### src/rtl/cpu_flags_pkg.sv
// Shared flag-unit types and the helper that places pipeline registers
// between the levels of the zero-detect OR tree.
package cpu_flags_pkg;

    typedef struct packed {
        logic n;
        logic z;
        logic c;
        logic v;
    } nzcv_t;

    localparam nzcv_t FLAGS_RESET = 4'b0000;

    // True when a register stage sits right after tree level `level` (1-based).
    // The levels are cut into pipe+1 segments; earlier segments absorb the remainder.
    function automatic bit regAfterLevel(input int level, input int levels, input int pipe);
        int base;
        int extra;
        int boundary;
        bit hit;
        base     = levels / (pipe + 1);
        extra    = levels % (pipe + 1);
        boundary = 0;
        hit      = 1'b0;
        for (int s = 0; s < 2; s++) begin
            if (s < pipe) begin
                boundary = boundary + base + ((s < extra) ? 1 : 0);
                if (boundary == level) begin
                    hit = 1'b1;
                end
            end
        end
        return hit;
    endfunction

endpackage

### src/rtl/flag_unit_pipe_or_tree_level.sv
// One level of the zero-detect reduction: ORs adjacent bit pairs, halving the width.
module or_tree_level
    import cpu_flags_pkg::*;
#(
    parameter int IN_W = 2
) (
    input  logic [IN_W-1:0]   inBits,
    output logic [IN_W/2-1:0] orBits
);

    for (genvar gi = 0; gi < IN_W / 2; gi++) begin : gPair
        assign orBits[gi] = inBits[2*gi] | inBits[2*gi+1];
    end

endmodule

### src/rtl/flag_unit_pipe.sv
// NZCV flag unit: pipelined zero-detect tree with registered zero result
// and architectural flag register, supporting stall and flush.
module flag_unit_pipe
    import cpu_flags_pkg::*;
#(
    parameter int WIDTH = 64,
    parameter int PIPE  = 1
) (
    input  logic             clk,
    input  logic             reset,
    input  logic             in_valid,
    input  logic             set_flags,
    input  logic             narrow,
    input  logic [WIDTH-1:0] result,
    input  logic             carry_in,
    input  logic             overflow_in,
    input  logic             stall,
    input  logic             flush,
    output logic             zero_valid,
    output logic             zero_out,
    output logic             flag_n,
    output logic             flag_z,
    output logic             flag_c,
    output logic             flag_v,
    output logic             busy
);

    localparam int LEVELS = $clog2(WIDTH);
    localparam int HALF   = WIDTH / 2;

    logic [WIDTH-1:0]  maskedResult;
    logic              resultSign;
    logic [LEVELS-1:0] stageValid;

    logic  tailValid;
    logic  tailSetFlags;
    logic  tailN;
    logic  tailC;
    logic  tailV;
    logic  tailZero;

    logic  zeroValidReg;
    logic  zeroOutReg;
    nzcv_t flagsReg;

    assign maskedResult = narrow ? {{HALF{1'b0}}, result[HALF-1:0]} : result;
    assign resultSign   = narrow ? result[HALF-1] : result[WIDTH-1];

    for (genvar gi = 0; gi < LEVELS; gi++) begin : gLevel
        localparam int IN_W    = WIDTH >> gi;
        localparam int OUT_W   = IN_W / 2;
        localparam bit HAS_REG = regAfterLevel(gi + 1, LEVELS, PIPE);

        logic [IN_W-1:0]  inBits;
        logic             inValid;
        logic             inSetFlags;
        logic             inN;
        logic             inC;
        logic             inV;
        logic [OUT_W-1:0] orBits;
        logic [OUT_W-1:0] outBits;
        logic             outValid;
        logic             outSetFlags;
        logic             outN;
        logic             outC;
        logic             outV;

        if (gi == 0) begin : gHead
            assign inBits     = maskedResult;
            assign inValid    = in_valid;
            assign inSetFlags = set_flags;
            assign inN        = resultSign;
            assign inC        = carry_in;
            assign inV        = overflow_in;
        end else begin : gChain
            assign inBits     = gLevel[gi-1].outBits;
            assign inValid    = gLevel[gi-1].outValid;
            assign inSetFlags = gLevel[gi-1].outSetFlags;
            assign inN        = gLevel[gi-1].outN;
            assign inC        = gLevel[gi-1].outC;
            assign inV        = gLevel[gi-1].outV;
        end

        or_tree_level #(
            .IN_W(IN_W)
        ) uLevel (
            .inBits(inBits),
            .orBits(orBits)
        );

        if (HAS_REG) begin : gReg
            // Only the valid bit needs clearing; payload is qualified by it.
            always_ff @(posedge clk) begin
                if (reset || flush) begin
                    outValid <= 1'b0;
                end else if (!stall) begin
                    outValid <= inValid;
                end
            end

            always_ff @(posedge clk) begin
                if (!stall) begin
                    outBits     <= orBits;
                    outSetFlags <= inSetFlags;
                    outN        <= inN;
                    outC        <= inC;
                    outV        <= inV;
                end
            end

            assign stageValid[gi] = outValid;
        end else begin : gWire
            assign outBits        = orBits;
            assign outValid       = inValid;
            assign outSetFlags    = inSetFlags;
            assign outN           = inN;
            assign outC           = inC;
            assign outV           = inV;
            assign stageValid[gi] = 1'b0;
        end
    end

    assign tailValid    = gLevel[LEVELS-1].outValid;
    assign tailSetFlags = gLevel[LEVELS-1].outSetFlags;
    assign tailN        = gLevel[LEVELS-1].outN;
    assign tailC        = gLevel[LEVELS-1].outC;
    assign tailV        = gLevel[LEVELS-1].outV;
    assign tailZero     = ~gLevel[LEVELS-1].outBits[0];

    // Retire stage: the zero pulse and the NZCV write share one edge.
    always_ff @(posedge clk) begin
        if (reset) begin
            zeroValidReg <= 1'b0;
            zeroOutReg   <= 1'b0;
            flagsReg     <= FLAGS_RESET;
        end else begin
            zeroValidReg <= 1'b0;
            if (!flush && !stall && tailValid) begin
                zeroValidReg <= 1'b1;
                zeroOutReg   <= tailZero;
                if (tailSetFlags) begin
                    flagsReg <= '{n: tailN, z: tailZero, c: tailC, v: tailV};
                end
            end
        end
    end

    assign zero_valid = zeroValidReg;
    assign zero_out   = zeroOutReg;
    assign flag_n     = flagsReg.n;
    assign flag_z     = flagsReg.z;
    assign flag_c     = flagsReg.c;
    assign flag_v     = flagsReg.v;
    assign busy       = |stageValid;

endmodule

### config.mk
export PLATFORM = asap7
export DESIGN_NAME = flag_unit_pipe
export DESIGN_NICKNAME = d
export VERILOG_FILES = /design/src/rtl/cpu_flags_pkg.sv /design/src/rtl/flag_unit_pipe_or_tree_level.sv /design/src/rtl/flag_unit_pipe.sv
export SDC_FILE = /design/constraint.sdc
export NUM_CORES = 1
export LEC_CHECK = 0
export BUFFER_PORTS_ARGS = -buffer_cell BUFx3_ASAP7_75t_R
export CORE_UTILIZATION = 40
export CORNER = TC
export DETAILED_ROUTE_END_ITERATION = 10
export PLACE_DENSITY = 0.8
export SYNTH_ARGS = -nofsm -noshare
export SYNTH_HDL_FRONTEND = slang
export SYNTH_SLANG_ARGS = --single-unit
export TNS_END_PERCENT = 50
### constraint.sdc
# times in ps, capacitances in fF
create_clock -name clk -period 210 [get_ports clk]
set_clock_uncertainty 15 [all_clocks]
set_input_delay 21 -clock clk [delete_from_list [all_inputs] [get_ports clk]]
set_output_delay 21 -clock clk [all_outputs]
set_load 1 [all_outputs]
==> flow_summary.rst, run 1 <==
.. list-table::
   :header-rows: 1

   * - Metric
     - Value
   * - Result of the run
     - finished, final reports clean
   * - Number of endpoints with negative hold slack in the final report
     - 0
   * - Height of the chip
     - 7.61 um
   * - Insertion delay to the later sink of the worst-skew pair
     - 46 ps
   * - Proportion of layout cells with a drive suffix above 1
     - 0.590
   * - Max Clk Rate
     - 5150 MHz
   * - Final Cycle Share
     - 0.926
   * - Kind of critical path
     - flop to flop
   * - Post-detailed-placement cell area
     - approximately 20 um^2
   * - Number of buffers inserted for hold repair after clock tree synthesis
     - 17
   * - Register clock-pin slew on the reported worst setup and hold paths
     - 34 ps
   * - Top-level I/O count
     - 80
   * - Total CTS buffers
     - 3
   * - Compound-cell area share of the yosys netlist
     - 0.181
   * - Number of H-tree branching levels
     - 1
   * - Per-cell routed wire length
     - 1.38 um
   * - Worst max-slew margin expressed relative to the limit
     - 0.878
   * - Final Total Pwr
     - 235 uW
   * - Post-Syn Area per Cell
     - 0.133 um^2
   * - Number of pins with negative max-slew slack in the final report
     - 0
   * - Postcts setup bufs
     - 0
   * - Xor/xnor cell area share of the yosys netlist
     - 0
   * - Critical path data required time
     - 243 ps
   * - Largest area contributor in the synthesized netlist
     - DFFHQNx1
   * - N_diodes
     - 0
   * - Post-synthesis async set-or-reset flop share
     - 0
   * - Main synth FF type
     - DFFHQNx1
   * - Antenna Nets Post-Route
     - 0
   * - Detailed placer's ending HPWL
     - 296 um
   * - Wire length of the first global-routing pass
     - between 500 and 600 um
   * - Endpoint type of the worst setup path
     - flop
   * - Syn Nets
     - 168
   * - Power Density
     - 10500 nW/um^2
   * - Relative area change from synthesis to final layout
     - 77.0%
   * - Setup slack after placement
     - 16.9 ps
   * - Final critical path time including I/O delays and setup
     - 194 ps
   * - Total Routing Usage GR
     - 0.0737
   * - Number of global-route vias before repair
     - 1381
   * - Die outline area
     - 57.9 um^2
   * - Final setup vio count
     - 0
   * - Initial core utilization
     - 0.419
   * - Final weighted congestion of routability-driven global placement
     - approximately 0.57
   * - Dominant combinational cell family by area after synthesis
     - simple AND/OR/NAND/NOR gates
   * - Residual DRC count
     - 0
   * - Cells after synthesis
     - between 90 and 100
   * - Number of buffer cells added on primary ports
     - 79
   * - Total length of routed wires
     - 325 um
   * - Number of fill cells
     - 154
   * - Cell total after placement
     - 213
   * - Seq cells post-synth
     - 19
   * - Initial detailed-routing violation count
     - 31
   * - Number of library cell types mapped by synthesis
     - 22
   * - Measured slew at the worst slew-check pin
     - 39.2 ps
   * - TNS Setup
     - 0 ps
   * - Largest net degree at the start of global routing
     - 12
   * - Post-cts sizing count
     - 0
   * - Worst min-delay path class
     - primary input to flop
   * - Maximum root-to-sink buffer count
     - 2
   * - Leak
     - around 0.021 uW
   * - Arrival time worst endpoint
     - 228 ps
   * - Width of the die
     - 7.61 um
   * - Number of standard-cell rows in the floorplan
     - 20
   * - Critical path peak fanout
     - 5
   * - Maximum Capacitance Violations
     - 0
   * - Fraction of post-synthesis cell area in the top cell type by area
     - 0.440
   * - Number of warning messages in the yosys log
     - 1
   * - Crit path setup slack, layout
     - 15.6 ps
   * - Final net count
     - 269
   * - Detailed-route vias per instance
     - 5.46
   * - Final cell count without fillers
     - between 200 and 250
   * - Fraction of the mapped netlist area in simple logic gates
     - 0.303
   * - Final Instance Area
     - 22.3 um^2
   * - Largest vdd supply drop
     - between 0.005 and 0.006 V
   * - Adder-cell share of the synthesized area
     - 0
   * - Synthesized cell area
     - approximately 13 um^2
   * - Biggest area contributors in the synthesized netlist
     - DFFHQNx1, OR5x1, OR4x1
   * - Sink Count
     - 19
   * - Total grt overflow
     - 0
   * - Initial DRT Pass Iterations
     - 4
   * - Startpoint type of the worst setup path
     - flop
   * - Cell with the most instances after synthesis
     - DFFHQNx1
   * - Most common library cells after synthesis
     - DFFHQNx1, INVx1, OR4x1, NAND2x1, OR5x1
   * - Root Buffer Master
     - BUFx2
   * - Core area
     - 30.0 um^2
   * - Proportion of synthesized chip area in sequential cells
     - 0.440
   * - Unrepaired setup endpoints after global routing
     - no
   * - Vias after detailed routing
     - 1283
   * - CTS tree
     - done
==> worst max-delay path, stage by stage, from the launching register on <==
cell and delay, ps:
DFFHQNx1 63, OR4x1 55, OR2x2 30, OA211x2 34
==> placed cells by master, fill, tap and decap left out <==
cell | synthesis | routed
AO21x1 | 2 | 2
NOR2x1 | 5 | 5
OR3x1 | 1 | 1
INVx2 | 1 | 1
OR4x1 | 9 | 9
BUFx3 | 0 | 81
NAND2x1 | 8 | 8
OA211x2 | 3 | 3
AOI211x1 | 2 | 2
DFFHQNx1 | 19 | 19
AND3x1 | 2 | 2
OR2x2 | 2 | 2
INVx1 | 14 | 14
OAI21x1 | 3 | 3
BUFx10 | 0 | 1
AND2x2 | 2 | 2
BUFx2 | 2 | 21
AND5x1 | 1 | 1
AND4x1 | 1 | 1
AOI21x1 | 1 | 1
OR5x1 | 8 | 8
OA21x2 | 4 | 4
AO22x1 | 4 | 4
==> registers in the layout (all words and copies together), names as in the netlist <==
signal	count
gLevel.outBits	8
gLevel.outV	1
flag_c	1
flag_z	1
gLevel.outN	1
zero_out	1
gLevel.outSetFlags	1
gLevel.outValid	1
zero_valid	1
flag_v	1
gLevel.outC	1
flag_n	1
==> power by group <==
group	leakage (uW)	internal, uW	switching [uW]
sequential	0.00422	111	3.13
clock	0.000512	34.7	32.7
combinational	0.0158	37.4	15.8
==> per-stage QoR <==
step,util,hold WS (ps)
final,0.742,3.09
after global routing,0.742,0.0912
after CTS,0.740,0.597
after detailed placement,0.684,26.3
after global placement,0.684,25.6
after floorplan,-,10.8
==> kinds of logic after synthesis <==
| kind of cell | Yosys count |
|---|---|
| AO/OA/AOI/OAI | 19 |
| buffers and inverters | 18 |
| flip-flops | 19 |
| AND/OR/NAND/NOR | 39 |
==> routing by layer <==
layer / vias to the layer above / wire length [um] / GRT usage
M7: - / 0 / 0
M6: 0 / 0 / 0
M5: 0 / 29 / 0.0418
M4: 35 / 70 / 0.0728
M3: 99 / 131 / 0.131
M2: 605 / 94 / 0.125
M1: 544 / - / -
==> worst paths after layout <==
kind | slack (ps) | start | to | cells after the start
setup / recovery | 16 | gLevel[2].outValid | flag_n | 3
hold / removal | 3 | reset | flag_z | 4
setup reg to reg | 16 | gLevel[2].outValid | flag_n | 3
hold reg to reg | 37 | gLevel[2].outN | gLevel[2].outN | 1
==> area by class of cell <==
| class | instances | area [um^2] | area share |
|---|---|---|---|
| Sequential cell | 19 | 5.54 | 0.249 |
| Inverter | 15 | 0.671 | 0.0301 |
| Tap cell | 40 | 1.17 | 0.0523 |
| Clock buffer | 4 | 0.423 | 0.0190 |
| Timing Repair Buffer | 99 | 8.40 | 0.377 |
| Multi-Input combinational cell | 58 | 6.09 | 0.273 |
(Power assumes the default switching activity.)
==> run 2, diff against run 1 <==
--- a/config.mk
+++ b/config.mk
@@ -6,10 +6,9 @@
 export NUM_CORES = 1
 export LEC_CHECK = 0
 export BUFFER_PORTS_ARGS = -buffer_cell BUFx3_ASAP7_75t_R
-export CORE_UTILIZATION = 40
+export CORE_UTILIZATION = 30
 export CORNER = TC
 export DETAILED_ROUTE_END_ITERATION = 10
-export PLACE_DENSITY = 0.8
 export SYNTH_ARGS = -nofsm -noshare
 export SYNTH_HDL_FRONTEND = slang
 export SYNTH_SLANG_ARGS = --single-unit
==> run 2 against run 1 <==
Against the previous run: fmax fell by 0.73%; sequential cell count unchanged; die area rose by 24%; hold slack lost 0.23 ps; global-route usage down 1.3 points; register-to-register slack about the same; setup slack worse by 1.4 ps; critical path depth unchanged; design area fell by 0.46%; wire length grew 2.8%; via count is 3.0% lower; critical endpoint unchanged; largest cell class unchanged.
==> flow_summary.rst, run 2 (synthesized netlist as in run 1, its figures left out) <==
.. list-table::
   :header-rows: 1

   * - Metric
     - Value
   * - Result of the run
     - finished, final reports clean
   * - Initial core utilization
     - 0.316
   * - Antenna Nets Post-Route
     - 0
   * - Unrepaired setup endpoints after global routing
     - no
   * - TNS Setup
     - 0 ps
   * - Core area
     - 39.9 um^2
   * - Proportion of layout cells with a drive suffix above 1
     - 0.585
   * - Most frequent cells in the layout
     - BUFx3, BUFx2, DFFHQNx1
   * - Critical path peak fanout
     - 5
   * - Register ranked first by flip-flop count
     - gLevel.outBits
   * - Height of the chip
     - 8.48 um
   * - Post-detailed-placement cell area
     - 20.7 um^2
   * - Root Buffer Master
     - BUFx2
   * - Number of global-route vias before repair
     - ~1400
   * - Largest net degree at the start of global routing
     - 11
   * - Top-level I/O count
     - 80
   * - N_diodes
     - 0
   * - Sink Count
     - 19
   * - Total CTS buffers
     - 3
   * - Worst min-delay path class
     - primary input to flop
   * - Width of the die
     - 8.48 um
   * - Post-route M2 wirelength
     - 109 um
   * - Leak
     - 0.0202 uW
   * - Area of all sequential standard cells
     - ~5.5 um^2
   * - Per-cell routed wire length
     - 1.40 um
   * - Initial detailed-routing violation count
     - 4
   * - Final weighted congestion of routability-driven global placement
     - 0.524
   * - Maximum Capacitance Violations
     - 0
   * - Critical path data required time
     - 238 ps
   * - Total length of routed wires
     - 334 um
   * - Max Clk Rate
     - 5110 MHz
   * - Relative area change from synthesis to final layout
     - 76.2%
   * - Most frequent standard cell in the layout excluding fill and tap cells
     - BUFx3
   * - CTS tree
     - done
   * - Maximum root-to-sink buffer count
     - 2
   * - Vias after detailed routing
     - between 1000 and 1500
   * - Final net count
     - approximately 270
   * - Detailed placer's ending HPWL
     - around 300 um
   * - Power Density
     - approximately 9800 nW/um^2
   * - Number of pins with negative max-slew slack in the final report
     - 0
   * - Number of flip-flops under the largest register name
     - 8
   * - Detailed-route vias per instance
     - 5.21
   * - Number of standard-cell rows in the floorplan
     - 23
   * - Insertion delay to the later sink of the worst-skew pair
     - 46 ps
   * - Final Instance Area
     - 22.2 um^2
   * - Final critical path time including I/O delays and setup
     - between 150 and 200 ps
   * - Total grt overflow
     - 0
   * - Register clock-pin slew on the reported worst setup and hold paths
     - roughly 32 ps
   * - Largest vdd supply drop
     - 0.00346 V
   * - Number of buffer cells added on primary ports
     - 79
   * - Final Cycle Share
     - 0.932
   * - Final setup vio count
     - 0
   * - Multi-input gate area in the final layout
     - 6.09 um^2
   * - Number of H-tree branching levels
     - 1
   * - Residual DRC count
     - 0
   * - Number of fill cells
     - 223
   * - Initial DRT Pass Iterations
     - 2
   * - Die outline area
     - 71.9 um^2
   * - Total Routing Usage GR
     - 0.0606
   * - Length of routed M4 wiring
     - 63 um
   * - Endpoint type of the worst setup path
     - flop
   * - Wire length of the first global-routing pass
     - 545 um
   * - Arrival time worst endpoint
     - 224 ps
   * - Measured slew at the worst slew-check pin
     - 40.9 ps
   * - Worst max-slew margin expressed relative to the limit
     - 0.872
   * - Startpoint type of the worst setup path
     - flop
   * - Kind of critical path
     - flop to flop
   * - Number of endpoints with negative hold slack in the final report
     - 0
   * - Setup slack of the most critical reg-to-reg path
     - 14 ps
   * - M3 WL post-DR
     - 122 um
run 2: worst paths after layout:
| path | from | end | cells after the start |
|---|---|---|---|
| setup / recovery | gLevel[2].outValid | flag_n | 3 |
| hold / removal | stall | gLevel[2].outBits[2] | 4 |
| setup reg to reg | gLevel[2].outValid | flag_n | 3 |
| hold reg to reg | gLevel[2].outN | gLevel[2].outN | 1 |
run 2: per-layer routing:
layer / global-route usage / share of wire
M2: 0.0961 / 0.33
M3: 0.105 / 0.37
M4: 0.0643 / 0.19
M5: 0.0400 / 0.11
M6: 0 / 0
M7: 0 / 0
run 2: layout make-up:
class / instances / share of cell area
sequential: 19 / 0.250
tap: 46 / 0.0604
timing repair buffer: 97 / 0.372
inverter: 15 / 0.0302
multi-input combinational: 58 / 0.275
clock buffer: 4 / 0.0131
run 2: metrics by stage:
stage	hold WS (ps)	util	power [uW]	setup slack, ps	cells
after floorplan	10.8	-	133	20.1	95
after detailed placement	26.3	0.520	166	19.4	219
after global routing	3.68	0.556	225	10.0	239
final	2.86	0.556	218	14.2	239
after CTS	2.71	0.556	219	14.0	239
after global placement	25.8	0.520	165	19.8	219
run 2: timing repair:
action / 4_1_cts / 5_1_grt
hold buffers: 16 / 0
setup buffers: 0 / 0
endpoints found under the setup margin: 0 / 0
hold endpoints to repair: 17 / 0
resized for setup: 0 / 0
run 2: critical path, stage by stage (launching register included):
cell	delay (ps)
DFFHQNx1	61
OR4x1	54
OR2x2	29
OA211x2	34
run 2: power breakdown:
| part | leakage [uW] | switching [uW] | internal (uW) |
|---|---|---|---|
| Clock | 0.000273 | 31.7 | 19.5 |
| Sequential | 0.00422 | 3.04 | 111 |
| Combinational | 0.0157 | 15.7 | 37.0 |
| Total | 0.0202 | 50.4 | 168 |
==> run 3, diff against run 2 <==
--- a/config.mk
+++ b/config.mk
@@ -6,6 +6,7 @@
 export NUM_CORES = 1
 export LEC_CHECK = 0
 export BUFFER_PORTS_ARGS = -buffer_cell BUFx3_ASAP7_75t_R
+export CORE_ASPECT_RATIO = 1.75
 export CORE_UTILIZATION = 30
 export CORNER = TC
 export DETAILED_ROUTE_END_ITERATION = 10
==> run 3 against run 2 <==
Against the previous run: hold slack improved by 2.6 ps; power down 0.82%; design area increased by 1.4%; global-route usage is 0.25 points lower; sequential share of layout area is 0.34 points lower; wire length shrank 2.1%; clock power down 0.8%; combinational power fell by 3%; sequential power about the same; fmax increased by 0.51%; non-clock buffer count down 3; via count decreased by 2.1%.
==> flow_summary.rst, run 3 (synthesized netlist as in run 1, its figures left out) <==
.. list-table::
   :header-rows: 1

   * - Metric
     - Value
   * - Post-detailed-placement cell area
     - around 21 um^2
   * - Result of the run
     - finished, final reports clean
   * - Number of endpoints with negative hold slack in the final report
     - 0
   * - Worst min-delay path class
     - primary input to flop
   * - Register ranked first by flip-flop count
     - gLevel.outBits
   * - Top-level I/O count
     - 80
   * - Number of buffer cells added on primary ports
     - 79
   * - Detailed placer's ending HPWL
     - 303 um
   * - Total Routing Usage GR
     - 0.0581
   * - Number of standard-cell rows in the floorplan
     - 31
   * - Sequence of cells on the critical path
     - OR4x1, OR2x2, OA211x2
   * - Number of global-route vias before repair
     - about 1400
   * - Relative area change from synthesis to final layout
     - 78.6%
   * - Power Density
     - 9620 nW/um^2
   * - Total length of routed wires
     - between 300 and 400 um
   * - Startpoint of the most critical setup path
     - gLevel[2].outValid
   * - Final Total Pwr
     - around 220 uW
   * - Final weighted congestion of routability-driven global placement
     - 0.552
   * - Power spent charging and discharging nets
     - 49.5 uW
   * - Arrival time worst endpoint
     - 223 ps
   * - Setup slack of the most critical reg-to-reg path
     - 15 ps
   * - Most frequent standard cell in the layout excluding fill and tap cells
     - BUFx3
   * - Measured slew at the worst slew-check pin
     - 38.7 ps
   * - Final critical path time including I/O delays and setup
     - 195 ps
   * - Final setup vio count
     - 0
   * - Number of flip-flops under the largest register name
     - 8
   * - Postcts setup bufs
     - 0
   * - Total grt overflow
     - 0
   * - TNS Setup
     - 0 ps
   * - Final net count
     - 264
   * - Vias after detailed routing
     - 1218
   * - Initial DRT Pass Iterations
     - 3
   * - CTS tree
     - done
   * - Number of pins with negative max-slew slack in the final report
     - 0
   * - Proportion of layout cells with a drive suffix above 1
     - 0.579
   * - Critical-path cell with the highest stage delay
     - DFFHQNx1
   * - Maximum Capacitance Violations
     - 0
   * - Core area
     - 40.7 um^2
   * - Insertion delay to the later sink of the worst-skew pair
     - 45 ps
   * - Leak
     - 0.0201 uW
   * - Largest net degree at the start of global routing
     - 17
   * - Detailed-route vias per instance
     - 4.83
   * - Gr busiest metal
     - M3
   * - Delay of the slowest cell on the worst path
     - 61 ps
   * - Largest vdd supply drop
     - just over 0.005 V
   * - Worst r2r path cells
     - 3
   * - Endpoint type of the worst setup path
     - flop
   * - N_diodes
     - 0
   * - Total CTS buffers
     - 3
   * - Pint
     - 167 uW
   * - Most frequent cells in the layout
     - BUFx3, DFFHQNx1, BUFx2
   * - Final Instance Area
     - approximately 22 um^2
   * - Gate power share
     - 0.237
   * - Fraction of power spent switching nets
     - 0.229
   * - Root Buffer Master
     - BUFx2
   * - Width of the die
     - 6.90 um
   * - Die outline area
     - 72.9 um^2
   * - Antenna Nets Post-Route
     - 0
   * - Initial detailed-routing violation count
     - 10
   * - Critical path peak fanout
     - 5
   * - Reg-to-reg startpoint
     - gLevel[2].outValid
   * - Unrepaired setup endpoints after global routing
     - no
   * - Seq pwr share
     - 0.529
   * - Wire length of the first global-routing pass
     - 557 um
   * - Maximum root-to-sink buffer count
     - 2
   * - Global-route track usage on M4
     - 0.0543
   * - Global-route track usage on M2
     - 0.0951
   * - Number of H-tree branching levels
     - 1
   * - Depth of the worst hold-timing path
     - 4
   * - Residual DRC count
     - 0
   * - Worst max-slew margin expressed relative to the limit
     - 0.879
   * - M3 track demand over resource
     - 0.112
   * - Fraction of power consumed by the clock network
     - 0.234
   * - Critical path data required time
     - 238 ps
   * - Final core utilization
     - 0.553
   * - Per-cell routed wire length
     - 1.30 um
   * - Startpoint type of the worst setup path
     - flop
   * - Initial core utilization
     - 0.310
   * - Max Clk Rate
     - approximately 5000 MHz
   * - Capturing instance or port of the critical path
     - flag_n
   * - Sink Count
     - 19
   * - End of the worst register-to-register path
     - flag_n
   * - Height of the chip
     - 10.6 um
   * - Register clock-pin slew on the reported worst setup and hold paths
     - roughly 31 ps
   * - Final Cycle Share
     - 0.927
   * - Kind of critical path
     - flop to flop
[run 3: metrics by stage]
| step | hold slack [ps] | instances | setup slack, ps |
|---|---|---|---|
| final | 5.43 | 252 | 15.2 |
| after global routing | 5.65 | 252 | 12.0 |
| after CTS | 5.19 | 252 | 14.2 |
| after detailed placement | 26.7 | 235 | 18.9 |
| after global placement | 26.2 | 235 | 20.2 |
| after floorplan | 10.8 | 95 | 20.1 |
[run 3: layout make-up]
| cell class | instances | area (um^2) |
|---|---|---|
| Multi-Input combinational cell | 58 | 6.09 |
| Fill cell | 254 | 18.2 |
| Timing Repair Buffer | 94 | 8.09 |
| Tap cell | 62 | 1.81 |
| Inverter | 15 | 0.671 |
| Sequential cell | 19 | 5.54 |
| Clock buffer | 4 | 0.292 |
[run 3: critical path, delay by kind of cell (launching register included)]
family,cells,cell delay [ps]
compound gates,1,34
flops,1,61
simple gates,2,83
[run 3: metal layers]
layer  vias to the layer above  share of wire  routed length, um
M1                         534              -                  -
M2                         562           0.31                103
M3                          97           0.44                144
M4                          25           0.17                 56
M5                           0          0.070                 23
M6                           0              0                  0
M7                           -              0                  0
[run 3: how the worst min path moves through the flow]
| stage | from | slack [ps] | to |
|---|---|---|---|
| floorplan | carry_in | 11 | gLevel[2].outC |
| global placement | reset | 26 | flag_v |
| detailed placement | reset | 27 | flag_c |
| CTS | reset | 5 | flag_z |
| global route | reset | 6 | flag_z |
| finish | reset | 5 | flag_z |
[run 3: power groups by stage]
stage               Sequential, uW  Combinational (uW)  Clock, uW
floorplan                      119                13.8          0
global placement               119                47.1          0
detailed placement             119                47.6          0
CTS                            114                51.8       51.1
global route                   115                53.8       54.6
finish                         114                51.3       50.7
[run 3: what timing repair did]
action                    4_1_cts  5_1_grt
resized for setup               0        0
hold endpoints to repair       13        0
hold buffers                   13        0
